[config.mk]
export PLATFORM = asap7
export DESIGN_NAME = rv_sequencer
export DESIGN_NICKNAME = d
export VERILOG_FILES = /design/src/rtl/rv_sequencer.sv
export SDC_FILE = /design/constraint.sdc
export NUM_CORES = 1
export LEC_CHECK = 0
export ABC_CLOCK_PERIOD_IN_PS = 210
export BUFFER_PORTS_ARGS = -buffer_cell BUFx2_ASAP7_75t_R
export CORE_MARGIN = 2
export CORE_UTILIZATION = 46
export CORNER = BC
export DETAILED_ROUTE_END_ITERATION = 12
export HOLD_SLACK_MARGIN = 12.0
export PLACE_DENSITY = 0.73
export SYNTH_ARGS = -nofsm -noshare
export SYNTH_HDL_FRONTEND = slang
export SYNTH_SLANG_ARGS = --single-unit
[constraint.sdc]
# times in ps, capacitances in fF
create_clock -name clk -period 210 [get_ports clk]
set_input_delay 10.5 -clock clk [delete_from_list [all_inputs] [get_ports clk]]
set_output_delay 10.5 -clock clk [all_outputs]
set_load 1 [all_outputs]
[src/rtl/rv_sequencer.sv]
// rv_sequencer: multi-cycle fetch / decode / execute / memory / writeback sequencer.
// Build macro RV_SEQUENCER_SINGLE_STEP_EN adds a step input that gates every fetch.
module rv_sequencer #(
   parameter int              XLEN      = 32,
   parameter logic [XLEN-1:0] RESET_PC  = {XLEN{1'b0}},
   parameter logic [XLEN-1:0] MMIO_BASE = XLEN'(32'h0002_0000),
   parameter int              TIMEOUT   = 16
) (
   input  logic            clk,
   input  logic            rst,
   input  logic            start,
   output logic            mem_req,
   output logic            mem_we,
   output logic [XLEN-1:0] mem_addr,
   input  logic            mem_ready,
   input  logic [XLEN-1:0] mem_rdata,
   input  logic            dec_error,
   input  logic            is_halt,
   input  logic            is_load,
   input  logic            is_store,
   input  logic            jump,
   input  logic            branch_taken,
   input  logic [XLEN-1:0] target,
   input  logic [XLEN-1:0] ea,
`ifdef RV_SEQUENCER_SINGLE_STEP_EN
   input  logic            step,
`endif
   output logic [XLEN-1:0] ir,
   output logic [XLEN-1:0] pc,
   output logic            exec_stb,
   output logic            reg_we,
   output logic            mmio_we,
   output logic [3:0]      state,
   output logic [1:0]      trap_cause
);

   localparam logic [3:0] S_IDLE       = 4'd0;
   localparam logic [3:0] S_FETCH      = 4'd1;
   localparam logic [3:0] S_WAIT_FETCH = 4'd2;
   localparam logic [3:0] S_DECODE     = 4'd3;
   localparam logic [3:0] S_EXECUTE    = 4'd4;
   localparam logic [3:0] S_MEM        = 4'd5;
   localparam logic [3:0] S_WAIT_MEM   = 4'd6;
   localparam logic [3:0] S_WB         = 4'd7;
   localparam logic [3:0] S_HALT       = 4'd8;
   localparam logic [3:0] S_TRAP       = 4'd9;

   localparam logic [1:0] CAUSE_NONE    = 2'd0;
   localparam logic [1:0] CAUSE_DECODE  = 2'd1;
   localparam logic [1:0] CAUSE_TIMEOUT = 2'd2;
   localparam logic [1:0] CAUSE_ALIGN   = 2'd3;

   localparam int CNT_W = (TIMEOUT > 1) ? $clog2(TIMEOUT) : 1;

   logic [3:0]      state_r;
   logic [3:0]      state_nxt_s;
   logic [1:0]      trap_cause_r;
   logic [1:0]      cause_nxt_s;
   logic [XLEN-1:0] pc_r;
   logic [XLEN-1:0] ir_r;
   logic            mem_req_r;
   logic            mem_we_r;
   logic [XLEN-1:0] mem_addr_r;
   logic            exec_stb_r;
   logic            reg_we_r;
   logic            mmio_we_r;
   logic [CNT_W-1:0] wait_cnt_r;

   logic mmio_store_s;
   logic mem_access_s;
   logic misaligned_s;
   logic wait_expired_s;
   logic fetch_go_s;
   logic waiting_s;
   logic waiting_nxt_s;
   logic issue_fetch_s;
   logic issue_mem_s;

   // Stores at or above MMIO_BASE bypass the memory port entirely
   assign mmio_store_s   = is_store && (ea >= MMIO_BASE);
   assign mem_access_s   = is_load || (is_store && !mmio_store_s);
   assign misaligned_s   = (pc_r[1:0] != 2'b00);
   assign wait_expired_s = (wait_cnt_r == CNT_W'(TIMEOUT - 1));
`ifdef RV_SEQUENCER_SINGLE_STEP_EN
   assign fetch_go_s     = step;
`else
   assign fetch_go_s     = 1'b1;
`endif
   assign waiting_s      = (state_r == S_WAIT_FETCH) || (state_r == S_WAIT_MEM);
   assign waiting_nxt_s  = (state_nxt_s == S_WAIT_FETCH) || (state_nxt_s == S_WAIT_MEM);
   assign issue_fetch_s  = (state_r == S_FETCH) && (state_nxt_s == S_WAIT_FETCH);
   assign issue_mem_s    = (state_r == S_MEM);

   // Next-state and trap-cause selection
   always_comb begin
      state_nxt_s = state_r;
      cause_nxt_s = CAUSE_NONE;
      case (state_r)
         S_IDLE: begin
            if (start) begin
               state_nxt_s = S_FETCH;
            end else begin
               state_nxt_s = S_IDLE;
            end
         end
         S_FETCH: begin
            if (!fetch_go_s) begin
               state_nxt_s = S_FETCH;
            end else if (misaligned_s) begin
               state_nxt_s = S_TRAP;
               cause_nxt_s = CAUSE_ALIGN;
            end else begin
               state_nxt_s = S_WAIT_FETCH;
            end
         end
         S_WAIT_FETCH: begin
            if (mem_ready) begin
               state_nxt_s = S_DECODE;
            end else if (wait_expired_s) begin
               state_nxt_s = S_TRAP;
               cause_nxt_s = CAUSE_TIMEOUT;
            end else begin
               state_nxt_s = S_WAIT_FETCH;
            end
         end
         S_DECODE: begin
            state_nxt_s = S_EXECUTE;
         end
         S_EXECUTE: begin
            if (is_halt) begin
               state_nxt_s = S_HALT;
            end else if (dec_error) begin
               state_nxt_s = S_TRAP;
               cause_nxt_s = CAUSE_DECODE;
            end else if (mem_access_s) begin
               state_nxt_s = S_MEM;
            end else begin
               state_nxt_s = S_WB;
            end
         end
         S_MEM: begin
            state_nxt_s = S_WAIT_MEM;
         end
         S_WAIT_MEM: begin
            if (mem_ready) begin
               state_nxt_s = S_WB;
            end else if (wait_expired_s) begin
               state_nxt_s = S_TRAP;
               cause_nxt_s = CAUSE_TIMEOUT;
            end else begin
               state_nxt_s = S_WAIT_MEM;
            end
         end
         S_WB: begin
            state_nxt_s = S_FETCH;
         end
         S_HALT: begin
            state_nxt_s = S_HALT;
         end
         S_TRAP: begin
            state_nxt_s = S_TRAP;
            cause_nxt_s = trap_cause_r;
         end
         default: begin
            state_nxt_s = S_IDLE;
            cause_nxt_s = CAUSE_NONE;
         end
      endcase
   end

   // State, strobes and trap cause; strobes are set on entry so they are high for exactly that state
   always_ff @(posedge clk) begin
      if (rst) begin
         state_r      <= S_IDLE;
         trap_cause_r <= CAUSE_NONE;
         exec_stb_r   <= 1'b0;
         reg_we_r     <= 1'b0;
         mmio_we_r    <= 1'b0;
      end else begin
         state_r      <= state_nxt_s;
         trap_cause_r <= cause_nxt_s;
         exec_stb_r   <= (state_nxt_s == S_EXECUTE);
         reg_we_r     <= (state_nxt_s == S_WB) && !is_store;
         mmio_we_r    <= (state_nxt_s == S_WB) && mmio_store_s;
      end
   end

   // Memory request port and per-request wait counter
   always_ff @(posedge clk) begin
      if (rst) begin
         mem_req_r  <= 1'b0;
         mem_we_r   <= 1'b0;
         mem_addr_r <= {XLEN{1'b0}};
         wait_cnt_r <= {CNT_W{1'b0}};
      end else begin
         if (issue_fetch_s) begin
            mem_req_r  <= 1'b1;
            mem_we_r   <= 1'b0;
            mem_addr_r <= pc_r;
         end else if (issue_mem_s) begin
            mem_req_r  <= 1'b1;
            mem_we_r   <= is_store;
            mem_addr_r <= ea;
         end else if (!waiting_nxt_s) begin
            mem_req_r  <= 1'b0;
            mem_we_r   <= 1'b0;
         end
         if (waiting_s && waiting_nxt_s) begin
            wait_cnt_r <= wait_cnt_r + CNT_W'(1);
         end else begin
            wait_cnt_r <= {CNT_W{1'b0}};
         end
      end
   end

   // Instruction register and program counter
   always_ff @(posedge clk) begin
      if (rst) begin
         pc_r <= RESET_PC;
         ir_r <= {XLEN{1'b0}};
      end else begin
         if ((state_r == S_WAIT_FETCH) && mem_ready) begin
            ir_r <= mem_rdata;
         end
         if (state_r == S_WB) begin
            pc_r <= (jump || branch_taken) ? target : (pc_r + XLEN'(32'd4));
         end
      end
   end

   assign state      = state_r;
   assign trap_cause = trap_cause_r;
   assign pc         = pc_r;
   assign ir         = ir_r;
   assign mem_req    = mem_req_r;
   assign mem_we     = mem_we_r;
   assign mem_addr   = mem_addr_r;
   assign exec_stb   = exec_stb_r;
   assign reg_we     = reg_we_r;
   assign mmio_we    = mmio_we_r;

endmodule

# [After elaboration in Yosys (flattened, before gate mapping)]
# Index checks and enable logic that the tools add are counted.
[classes] n_addsub=2 multipliers=0 n_div=0 order_cmp=1 n_eq_ne=16 shift=0 mux=23 bitwise=1 reduce_logical=19
[op_table] cell="32-bit two-way mux" n=3
[op_table] cell="4-bit case mux with 10 select lines" n=1
[op_table] cell="32-bit by 3-bit adder with 32-bit output (second input constant)" n=1
[op_table] cell="32-bit by 18-bit greater-or-equal comparator with 1-bit output (second input constant)" n=1
[op_table] cell="4-bit by 3-bit == test with 1-bit output (second input constant)" n=7
[op_table] cell="4-bit two-way mux" n=7
[op_table] cell="4-bit by 2-bit == test with 1-bit output (second input constant)" n=3
[op_table] cell="4-bit == test (second input constant)" n=3
[op_table] cell="2-bit two-way mux" n=4
[op_table] cell="2-bit case mux with 4 select lines" n=1
[op_table] cell="1-bit logical AND" n=7
[op_table] cell="1-bit two-way mux" n=7
[op_table] cell="2-bit OR reduction" n=3
[op_table] cell="4-bit by 1-bit adder with 4-bit output (second input constant)" n=1
[op_table] cell="4-bit by 1-bit == test with 1-bit output (second input constant)" n=1
[op_table] cell="4-bit logical NOT" n=1
[op_table] cell="1-bit logical OR" n=4
[op_table] cell="2-bit nonzero test" n=2
[op_table] cell="3-bit by 1-bit inequality test with 1-bit output (second input constant)" n=1
[op_table] cell="1-bit logical NOT" n=2
[op_table] cell="2-bit by 1-bit inequality test with 1-bit output (second input constant)" n=1
[op_table] cell="1-bit inverter" n=1
[totals] reg_bits=111 latch_bits=0 ramBits=0 romBits=0 inputBits=106 output_inout_bits=107 word_cells=73 n_memories=0

# [Longest topological paths before layout]
# Gate-level depths: netlist (run 1).
[depth] ltp_word=14 ltp_mapped=8

# [Worst setup path before layout (run 1)]
# Ideal clock, no wire load.
[synth_path] path_type="register to register" startpoint="register pc_r[5], in the netlist pc[5]" endpoint="register pc_r[25], in the netlist pc[25]" setup_ps=13.9 t_arrival_ps=217.3 required_time_ps=196.1 slack_ps=-21.2 stages_incl_launch_ff=8 cell_sequence="DFFHQNx1 OR5x1 OR4x2 OR3x1 BUFx6f OR4x1 AO21x1 AOI21x1"
[synth_via] elab_chain_len=2
[synth_lines] item="start, declared" line="59" source="logic [XLEN-1:0] pc_r;"
[synth_lines] item="start signal, assigned" line="226" source="pc_r <= (jump || branch_taken) ? target : (pc_r + XLEN'(32'd4));"
[synth_lines] item="32-bit by 3-bit adder with 32-bit output" line="226"
[synth_lines] item="32-bit two-way mux" line="226"
# No other way between the ends.
# A chain may end at the register's enable or synchronous reset.

# [Worst setup path in the final report (run 1)]
[layout_path] startpoint="register pc_r[2], in the netlist pc[2]" endpoint="register pc_r[26], in the netlist pc[26]"
# The elaborated chain is that of the path after synthesis.

==> metrics.txt, run 1 <==
fin crit share=1.02; clk root buf=BUFx4; dpl hpwl=1.87 mm; Reg power frac=0.483; post-synth net total=804; Synth top area share=0.378; min Tclk post-route=214 ps; Synth Flop Type=DFFHQNx1; Core Util, Final=0.731; GRT Total Usage=0.100; Syn-to-layout area delta=53.1%; Synth Instances=between 600 and 700; later-pin clock latency in the skew report=50 ps; IO Pins=approximately 210; worst r2r dst=pc[26]; dpl cells=~1,000; DR vias/cell=6.66; H-tree levels=3; Worst Tran Pin Value=about 140 ps; layout net count=about 1,300; proportion of power drawn by the clock network=0.250; grt total ovfl=0; Die W=17.6 um; Register-to-Register Path Depth=6; worst vdd ir=~6.7 mV; Slew Limit Fails=0; HP Start=ea[2]; Sw Ratio=0.283; ranking of synthesized cells by area=DFFHQNx1, OA211x2, NAND2x1; Setup Viol. Count Final=4; Netlist cell types=31; Setup WS post-layout=-4.49 ps; CTS clk-pin slew, worst paths=~25 ps; failing checks=negative setup slack; NetSw=roughly 0.52 mW; final WL=2.83 mm; path category of the worst min-delay check=input port to register; placer's final routability congestion estimate=0.590; Mapped Area=between 80 and 90 sq um; sequential area share after synthesis=0.378; Final Hold Fails=0; CTS buffer count=9; Die Height=around 18 um; share of cells above drive strength 1=0.582; Comb power frac=0.267; worst path buffer plus inverter count=0; crit path capture type=register; DRC=0; DR iter-0 viols=196; CP cell instances=OR5x1 -> OR4x2 -> OR3x2 -> OR4x1 -> AO21x1 -> AOI21x1; CP startpoint kind=register; post-synth top area cell=DFFHQNx1; slew margin rel.=0.577; critical path type=register to register; CP Max Fanout=8; Cell Pwr Density=approximately 14,000 nW/um^2; starting density of the core=0.478; Hold EP=mem_addr[2]; vias in the first global route=between 7,000 and 8,000; R2R setup slack=-4 ps; largest net degree at the start of global routing=46; RSZ-0062 raised after global routing=true; worst endpoint data arrival time=253 ps; total of max-cap violations=0; iteration count of the initial detailed-routing pass=4; critical path's largest stage delay=around 41 ps; crit path max-delay cell type=DFFHQNx1; synthesis-stage register bit count=~110; Worst Path Required=~250 ps; skew final=3.29 ps; Fmax=around 4.7 GHz; delay-heaviest family, CP=simple AND/OR/NAND/NOR gates; Avg Cell Area, Syn=~0.12 sq um; final std cells w/o fill=around 1,300; r2r startpoint=pc[2]; Core Area=179 sq um; ys async rst share=0; Die ar.=~310 sq um; Hold WS=13.0 ps; row cnt=about 50; status=complete, but fails checks; Int Pwr=1.33 mW; Synth Warn #=1; wire length per cell=roughly 2.1 um; leakage=87.2 nW; CTS tree=built; Worst Hold Depth=6; vias after detailed routing=~8,900; Inserted Diodes=0; first-pass GRT wire length=between 4 and 5 mm; PortBufs=212; TritonCTS Sinks=111; ANT nets after route=0; clock buffer depth=2; dpl ws=-5.35 ps; Tot Pwr=~1.9 mW
==> flip-flops by register name, summed over array words and instances, names as in the netlist <==
name and flops:
mem_req 1, mem_addr 32, ir 32, reg_we 1, mem_we 1, trap_cause 2
exec_stb 1, state 4, wait_cnt_r 4, mmio_we 1, pc 32
==> per-stage QoR <==
step	instance area [sq um]	setup TNS, ps
2_1_floorplan	85.8	-131
3_3_place_gp	107	-17.0
3_5_place_dp	107	-32.8
4_1_cts	125	-7.74
5_1_grt	131	-72.3
6_report	131	-13.5
==> cells by family after synthesis <==
logic type / synth area share
and+or+nand+nor: 0.226
xor gates and xnor gates: 0.00562
DFF: 0.378
buffers and inverters: 0.106
AOI/OAI and AO/OA: 0.285
==> worst min-delay path, stage by stage <==
cell	delay (ps)
BUFx2	10
BUFx2	12
BUFx2	13
NAND2x1	7
OA211x2	17
AOI211x1	7
==> synthesized netlist by cell type, drive strengths merged (2+ instances only) <==
library cell,n
INV,119
AND3,21
AO22,7
AO32,7
OA21,20
AOI21,13
XNOR2,2
OR5,10
OA211,69
NAND2,85
NOR2,11
BUF,51
AOI211,32
AO221,4
OR4,21
DFFHQN,111
AND2,14
OR3,27
OAI21,10
AO21,39
AND4,10
OR2,10
==> cells in the final DEF (no fill, tap or decap), types with 11 or more instances in the layout <==
master	Yosys	routed
BUFx2	49	506
INVx1	117	116
DFFHQNx1	111	108
NAND2x1	85	85
OA211x2	69	69
BUFx3	1	62
AO21x1	39	39
AOI211x1	32	32
OR3x1	27	24
AND3x1	21	21
OR4x1	20	20
OA21x2	20	20
AND2x2	14	14
AOI21x1	13	13
NOR2x1	11	11
==> layer usage <==
layer,vias up,share of wire,GRT usage,wire length [um]
M1,3486,-,-,-
M2,4641,0.33,0.211,938
M3,656,0.50,0.206,1410
M4,140,0.11,0.0325,301
M5,0,0.063,0.0366,179
M6,0,0,0,0
M7,-,0,0,0
==> how the worst max path moves through the flow <==
stage	cells past startpoint	slack [ps]	from	endpoint
after floorplan	7	-21	pc[5]	pc[25]
after global placement	6	-3	pc[6]	pc[26]
after detailed placement	6	-5	pc[6]	pc[28]
after CTS	6	-3	pc[2]	pc[28]
after global routing	6	-9	pc[2]	pc[25]
final	6	-4	pc[2]	pc[26]
==> what timing repair did <==
item                                   in CTS  in global routing
gates resized for setup                     4                  6
setup buffers                               2                  3
endpoints found under the hold margin     110                 52
hold buffers                              209                 85
pin swaps                                  12                 12
setup endpoints to repair                  10                 63
gates cloned                                0                  0
==> area by class of cell <==
type / count / area [sq um]
tap: 98 / 2.86
inverter: 119 / 5.25
clock inverter: 4 / 0.642
sequential: 111 / 32.4
timing repair buffer: 579 / 44.2
fill: 842 / 48.2
clock buffer: 12 / 1.39
multi-input combinational: 417 / 44.4
==> power groups by stage <==
stage / Combinational [mW] / Sequential, mW / Clock [mW]
floorplan: 0.239 / 0.920 / 0
detailed placement: 0.365 / 0.926 / 0
global route: 0.514 / 0.897 / 0.486
CTS: 0.450 / 0.893 / 0.464
global placement: 0.365 / 0.926 / 0
finish: 0.494 / 0.894 / 0.462
(Power assumes the default switching activity.)
==> inputs of run 2 (changes only) <==
--- a/config.mk
+++ b/config.mk
@@ -13,6 +13,7 @@
 export DETAILED_ROUTE_END_ITERATION = 12
 export HOLD_SLACK_MARGIN = 12.0
 export PLACE_DENSITY = 0.73
+export REMOVE_ABC_BUFFERS = 1
 export SYNTH_ARGS = -nofsm -noshare
 export SYNTH_HDL_FRONTEND = slang
 export SYNTH_SLANG_ARGS = --single-unit
==> metrics.txt, run 2 (same netlist as run 1, synthesis figures left out) <==
commonest non-fill, non-tap cell in the layout=BUFx2; Fillers=a little under 900; first-pass GRT wire length=a little over 4 mm; DRC=0; leakage=roughly 86 nW; M2 Use GR=0.220; grt total ovfl=0; R2R setup slack=-15 ps; critical path type=register to register; wire length per cell=between 2 and 2.5 um; Worst Hold Depth=6; Core Area=179 sq um; total of max-cap violations=0; Slew Limit Fails=0; path category of the worst min-delay check=input port to register; Cell Pwr Density=around 14,000 nW/um^2; Die ar.=between 300 and 400 sq um; dpl hpwl=roughly 1.9 mm; M3 wire length=1.33 mm; iteration count of the initial detailed-routing pass=4; Die W=roughly 18 um; Setup Viol. Count Final=7; CP startpoint kind=register; M3 usage=0.205; vias in the first global route=about 8,000; CP Max Fanout=8; Register-to-Register Path Depth=6; final WL=2.78 mm; crit path capture type=register; worst endpoint data arrival time=263 ps; Most Crowded Layer GR=M2; Die Height=between 15 and 20 um; starting density of the core=0.478; Final Hold Fails=0; Worst Tran Pin Value=about 84 ps; Syn-to-layout area delta=50.4%; Hold WS=approximately 13 ps; wire length on M4=around 370 um; placer's final routability congestion estimate=roughly 0.57; DR vias/cell=~6.7; CTS buffer count=9; DR iter-0 viols=158; Worst Path Required=248 ps; ANT nets after route=0; HP Start=ea[11]; IO Pins=~210; worst vdd ir=about 4.5 mV; share of cells above drive strength 1=0.575; CTS clk-pin slew, worst paths=around 25 ps; placed cell area=between 100 and 150 sq um; min Tclk post-route=around 220 ps; RSZ-0062 raised after global routing=true; failing checks=negative setup slack; CP Launch Point=pc[2]; Tot Pwr=between 1.5 and 2 mW; H-tree levels=3; TNS Setup=-54.4 ps; CTS tree=built; most frequent cells in the layout=BUFx2, INVx1, DFFHQNx1; fin crit share=1.07; Setup WS post-layout=-14.8 ps; largest net degree at the start of global routing=40; skew final=~4.5 ps; status=complete, but fails checks; Inserted Diodes=0; dpl ws=-16.4 ps; slew margin rel.=0.737; clk root buf=BUFx4; layout net count=~1,300; design area=between 100 and 150 sq um; M2 WL=just under 1 mm; row cnt=just under 50; TritonCTS Sinks=about 110; later-pin clock latency in the skew report=a little over 50 ps; Fmax=4.45 GHz; GRT Total Usage=0.102; GR Layer Usage M4=0.0403; vias after detailed routing=8,846; r2r startpoint=pc[2]; PortBufs=~210; clock buffer depth=2
==> run 2: cell types whose count changed in the layout (fill, tap and decap cells not counted), sizes merged <==
| cell | delta |
|---|---|
| BUF | -18 |
| INV | -2 |
| CKINVDC | -1 |
==> run 2: power by group <==
part           internal, mW  switching [mW]
combinational         0.281           0.208
clock                 0.135           0.254
sequential            0.865          0.0276
total                  1.28           0.490
==> run 2: path summary, 6_finish.rpt <==
check,to
worst max-delay path,pc[25]
worst min-delay path,mem_addr[11]
worst max register to register,pc[25]
worst min register to register,wait_cnt_r[2]
==> run 2: repair_timing <==
| action | 4_1_cts | 5_1_grt |
|---|---|---|
| resized for setup | 2 | 6 |
| pin swaps | 9 | 7 |
| hold buffers | 209 | 64 |
| endpoints found under the setup margin | 9 | 37 |
| hold endpoints to repair | 104 | 35 |
| setup buffers | 4 | 3 |
==> run 2: worst max-delay path, stage by stage, from the launching register on <==
cell	delay [ps]
DFFHQNx1	41
OR5x1	37
OR4x2	41
OR3x2	36
OR4x1	28
AO21x1	17
AOI21x1	9
==> run 2: cell type report <==
cell class / count / area (sq um) / area share
Clock inverter: 1 / 0.0729 / 0.000566
Inverter: 119 / 5.23 / 0.0406
Timing Repair Buffer: 561 / 42.6 / 0.331
Tap cell: 98 / 2.86 / 0.0222
Sequential cell: 111 / 32.4 / 0.252
Multi-Input combinational cell: 417 / 44.3 / 0.344
Clock buffer: 12 / 1.22 / 0.00951
==> run 2: metal layers <==
layer | part of all wire | vias up
M4 | 0.13 | 106
M5 | 0.038 | 0
M3 | 0.48 | 671
M2 | 0.35 | 4622
M6 | 0 | 0
M7 | 0 | -
M1 | - | 3447
==> run 2: metrics by stage <==
stage / instances / utilization
after floorplan: 647 / -
after CTS: 1252 / 0.689
final: 1319 / 0.718
after global placement: 1026 / 0.595
after detailed placement: 1026 / 0.595
after global routing: 1319 / 0.718
==> inputs of run 3 (changes only) <==
--- a/config.mk
+++ b/config.mk
@@ -7,7 +7,7 @@
 export LEC_CHECK = 0
 export ABC_CLOCK_PERIOD_IN_PS = 210
 export BUFFER_PORTS_ARGS = -buffer_cell BUFx2_ASAP7_75t_R
-export CORE_MARGIN = 2
+export CORE_MARGIN = 2.5
 export CORE_UTILIZATION = 46
 export CORNER = BC
 export DETAILED_ROUTE_END_ITERATION = 12
==> metrics.txt, run 3 (same netlist as run 1, synthesis figures left out) <==
design area=approximately 130 sq um; GRT Total Usage=0.0927; Fmax=4.46 GHz; largest net degree at the start of global routing=slightly below 50; TNS Setup=-78.2 ps; Die W=18.6 um; IO Pins=approximately 210; slew margin rel.=0.694; Final Hold Fails=0; wire length per cell=about 2.2 um; Setup Viol. Count Final=19; CP startpoint kind=register; total of max-cap violations=0; Slew Limit Fails=0; min Tclk post-route=approximately 220 ps; critical path type=register to register; TritonCTS Sinks=111; share of cells above drive strength 1=0.581; Cell Pwr Density=between 15,000 and 20,000 nW/um^2; crit path capture type=register; leakage=90.1 nW; grt total ovfl=0; dpl hpwl=between 1.5 and 2 mm; DRC=0; worst vdd ir=roughly 5.3 mV; CTS buffer count=9; worst endpoint data arrival time=262 ps; placed cell area=between 100 and 150 sq um; skew final=roughly 4.5 ps; dpl ws=-16.2 ps; row cnt=49; H-tree levels=3; placer's final routability congestion estimate=between 0.5 and 0.6; clk root buf=BUFx4; PortBufs=about 210; path category of the worst min-delay check=input port to register; commonest non-fill, non-tap cell in the layout=BUFx2; fin crit share=1.07; DR iter-0 viols=290; Core Util, Final=0.735; DR vias/cell=~6.7; CTS tree=built; layout net count=1,337; RSZ-0062 raised after global routing=true; later-pin clock latency in the skew report=roughly 51 ps; Worst Path Required=around 250 ps; Worst Tran Pin Value=~100 ps; first-pass GRT wire length=between 4 and 5 mm; Core Area=179 sq um; clock buffer depth=2; status=complete, but fails checks; Die Height=~19 um; starting density of the core=0.478; Syn-to-layout area delta=53.8%; ANT nets after route=0; iteration count of the initial detailed-routing pass=4; Setup WS post-layout=-14.3 ps; CP Max Fanout=8; failing checks=negative setup slack; final WL=around 2.9 mm; vias in the first global route=around 8,000; most frequent cells in the layout=BUFx2, INVx1, DFFHQNx1; Inserted Diodes=0; Die ar.=348 sq um; CTS clk-pin slew, worst paths=approximately 27 ps; vias after detailed routing=between 8,000 and 9,000
## run 3: cell count changes in the layout (fill, tap and decap cells not counted), moves of 2 or more
cell	delta
BUFx2	+6
BUFx24	+3
AND2x2	-2
AND2x4	+2
BUFx4	+2
## run 3: metal layers
metal	wire length [um]	vias up	global-route usage
M1	-	3476	-
M2	1050	4649	0.200
M3	1320	727	0.178
M4	421	119	0.0501
M5	116	2	0.0255
M6	0	0	0
M7	0	-	0
## run 3: final timing paths
check | startpoint | endpoint | slack (ps) | cells past startpoint
min | target[16] | pc[16] | 14 | 5
max | pc[5] | pc[28] | -14 | 6
min reg2reg | pc[29] | mem_addr[29] | 46 | 1
max reg2reg | pc[5] | pc[28] | -14 | 6
## run 3: worst max-delay path, stage by stage (launching register included)
cell and delay (ps):
DFFHQNx1 42, OR5x1 37, OR4x2 43, OR3x2 34, OR4x1 27, AO21x1 18
AOI21x1 8
## run 3: repair_timing
item                                   CTS  global route
hold buffers                           211            67
gates cloned                             1             4
resized for setup                        2            18
setup buffers                            5             4
endpoints found under the hold margin  105            71
pin swaps                               16            15
setup endpoints to repair               11            72
## run 3: stage by stage
step / hold WS (ps) / std cells / power, mW
finish: 13.5 / 1334 / 2.01
global route: 12.2 / 1334 / 2.05
CTS: -10.6 / 1259 / 1.97
detailed placement: 30.5 / 1026 / 1.29
global placement: 30.3 / 1026 / 1.29
floorplan: 5.23 / 647 / 1.15
## run 3: layout make-up
class | instances | area, sq um
Clock inverter | 1 | 0.0729
Timing Repair Buffer | 572 | 43.9
Sequential cell | 111 | 32.4
Multi-Input combinational cell | 418 | 44.5
Clock buffer | 15 | 2.65
Fill cell | 874 | 47.6
Tap cell | 98 | 2.86
Inverter | 119 | 5.25
## run 3: power by group
part | internal [mW] | switching, mW
registers | 0.865 | 0.0287
clock network | 0.345 | 0.275
logic | 0.284 | 0.209
total | 1.49 | 0.512
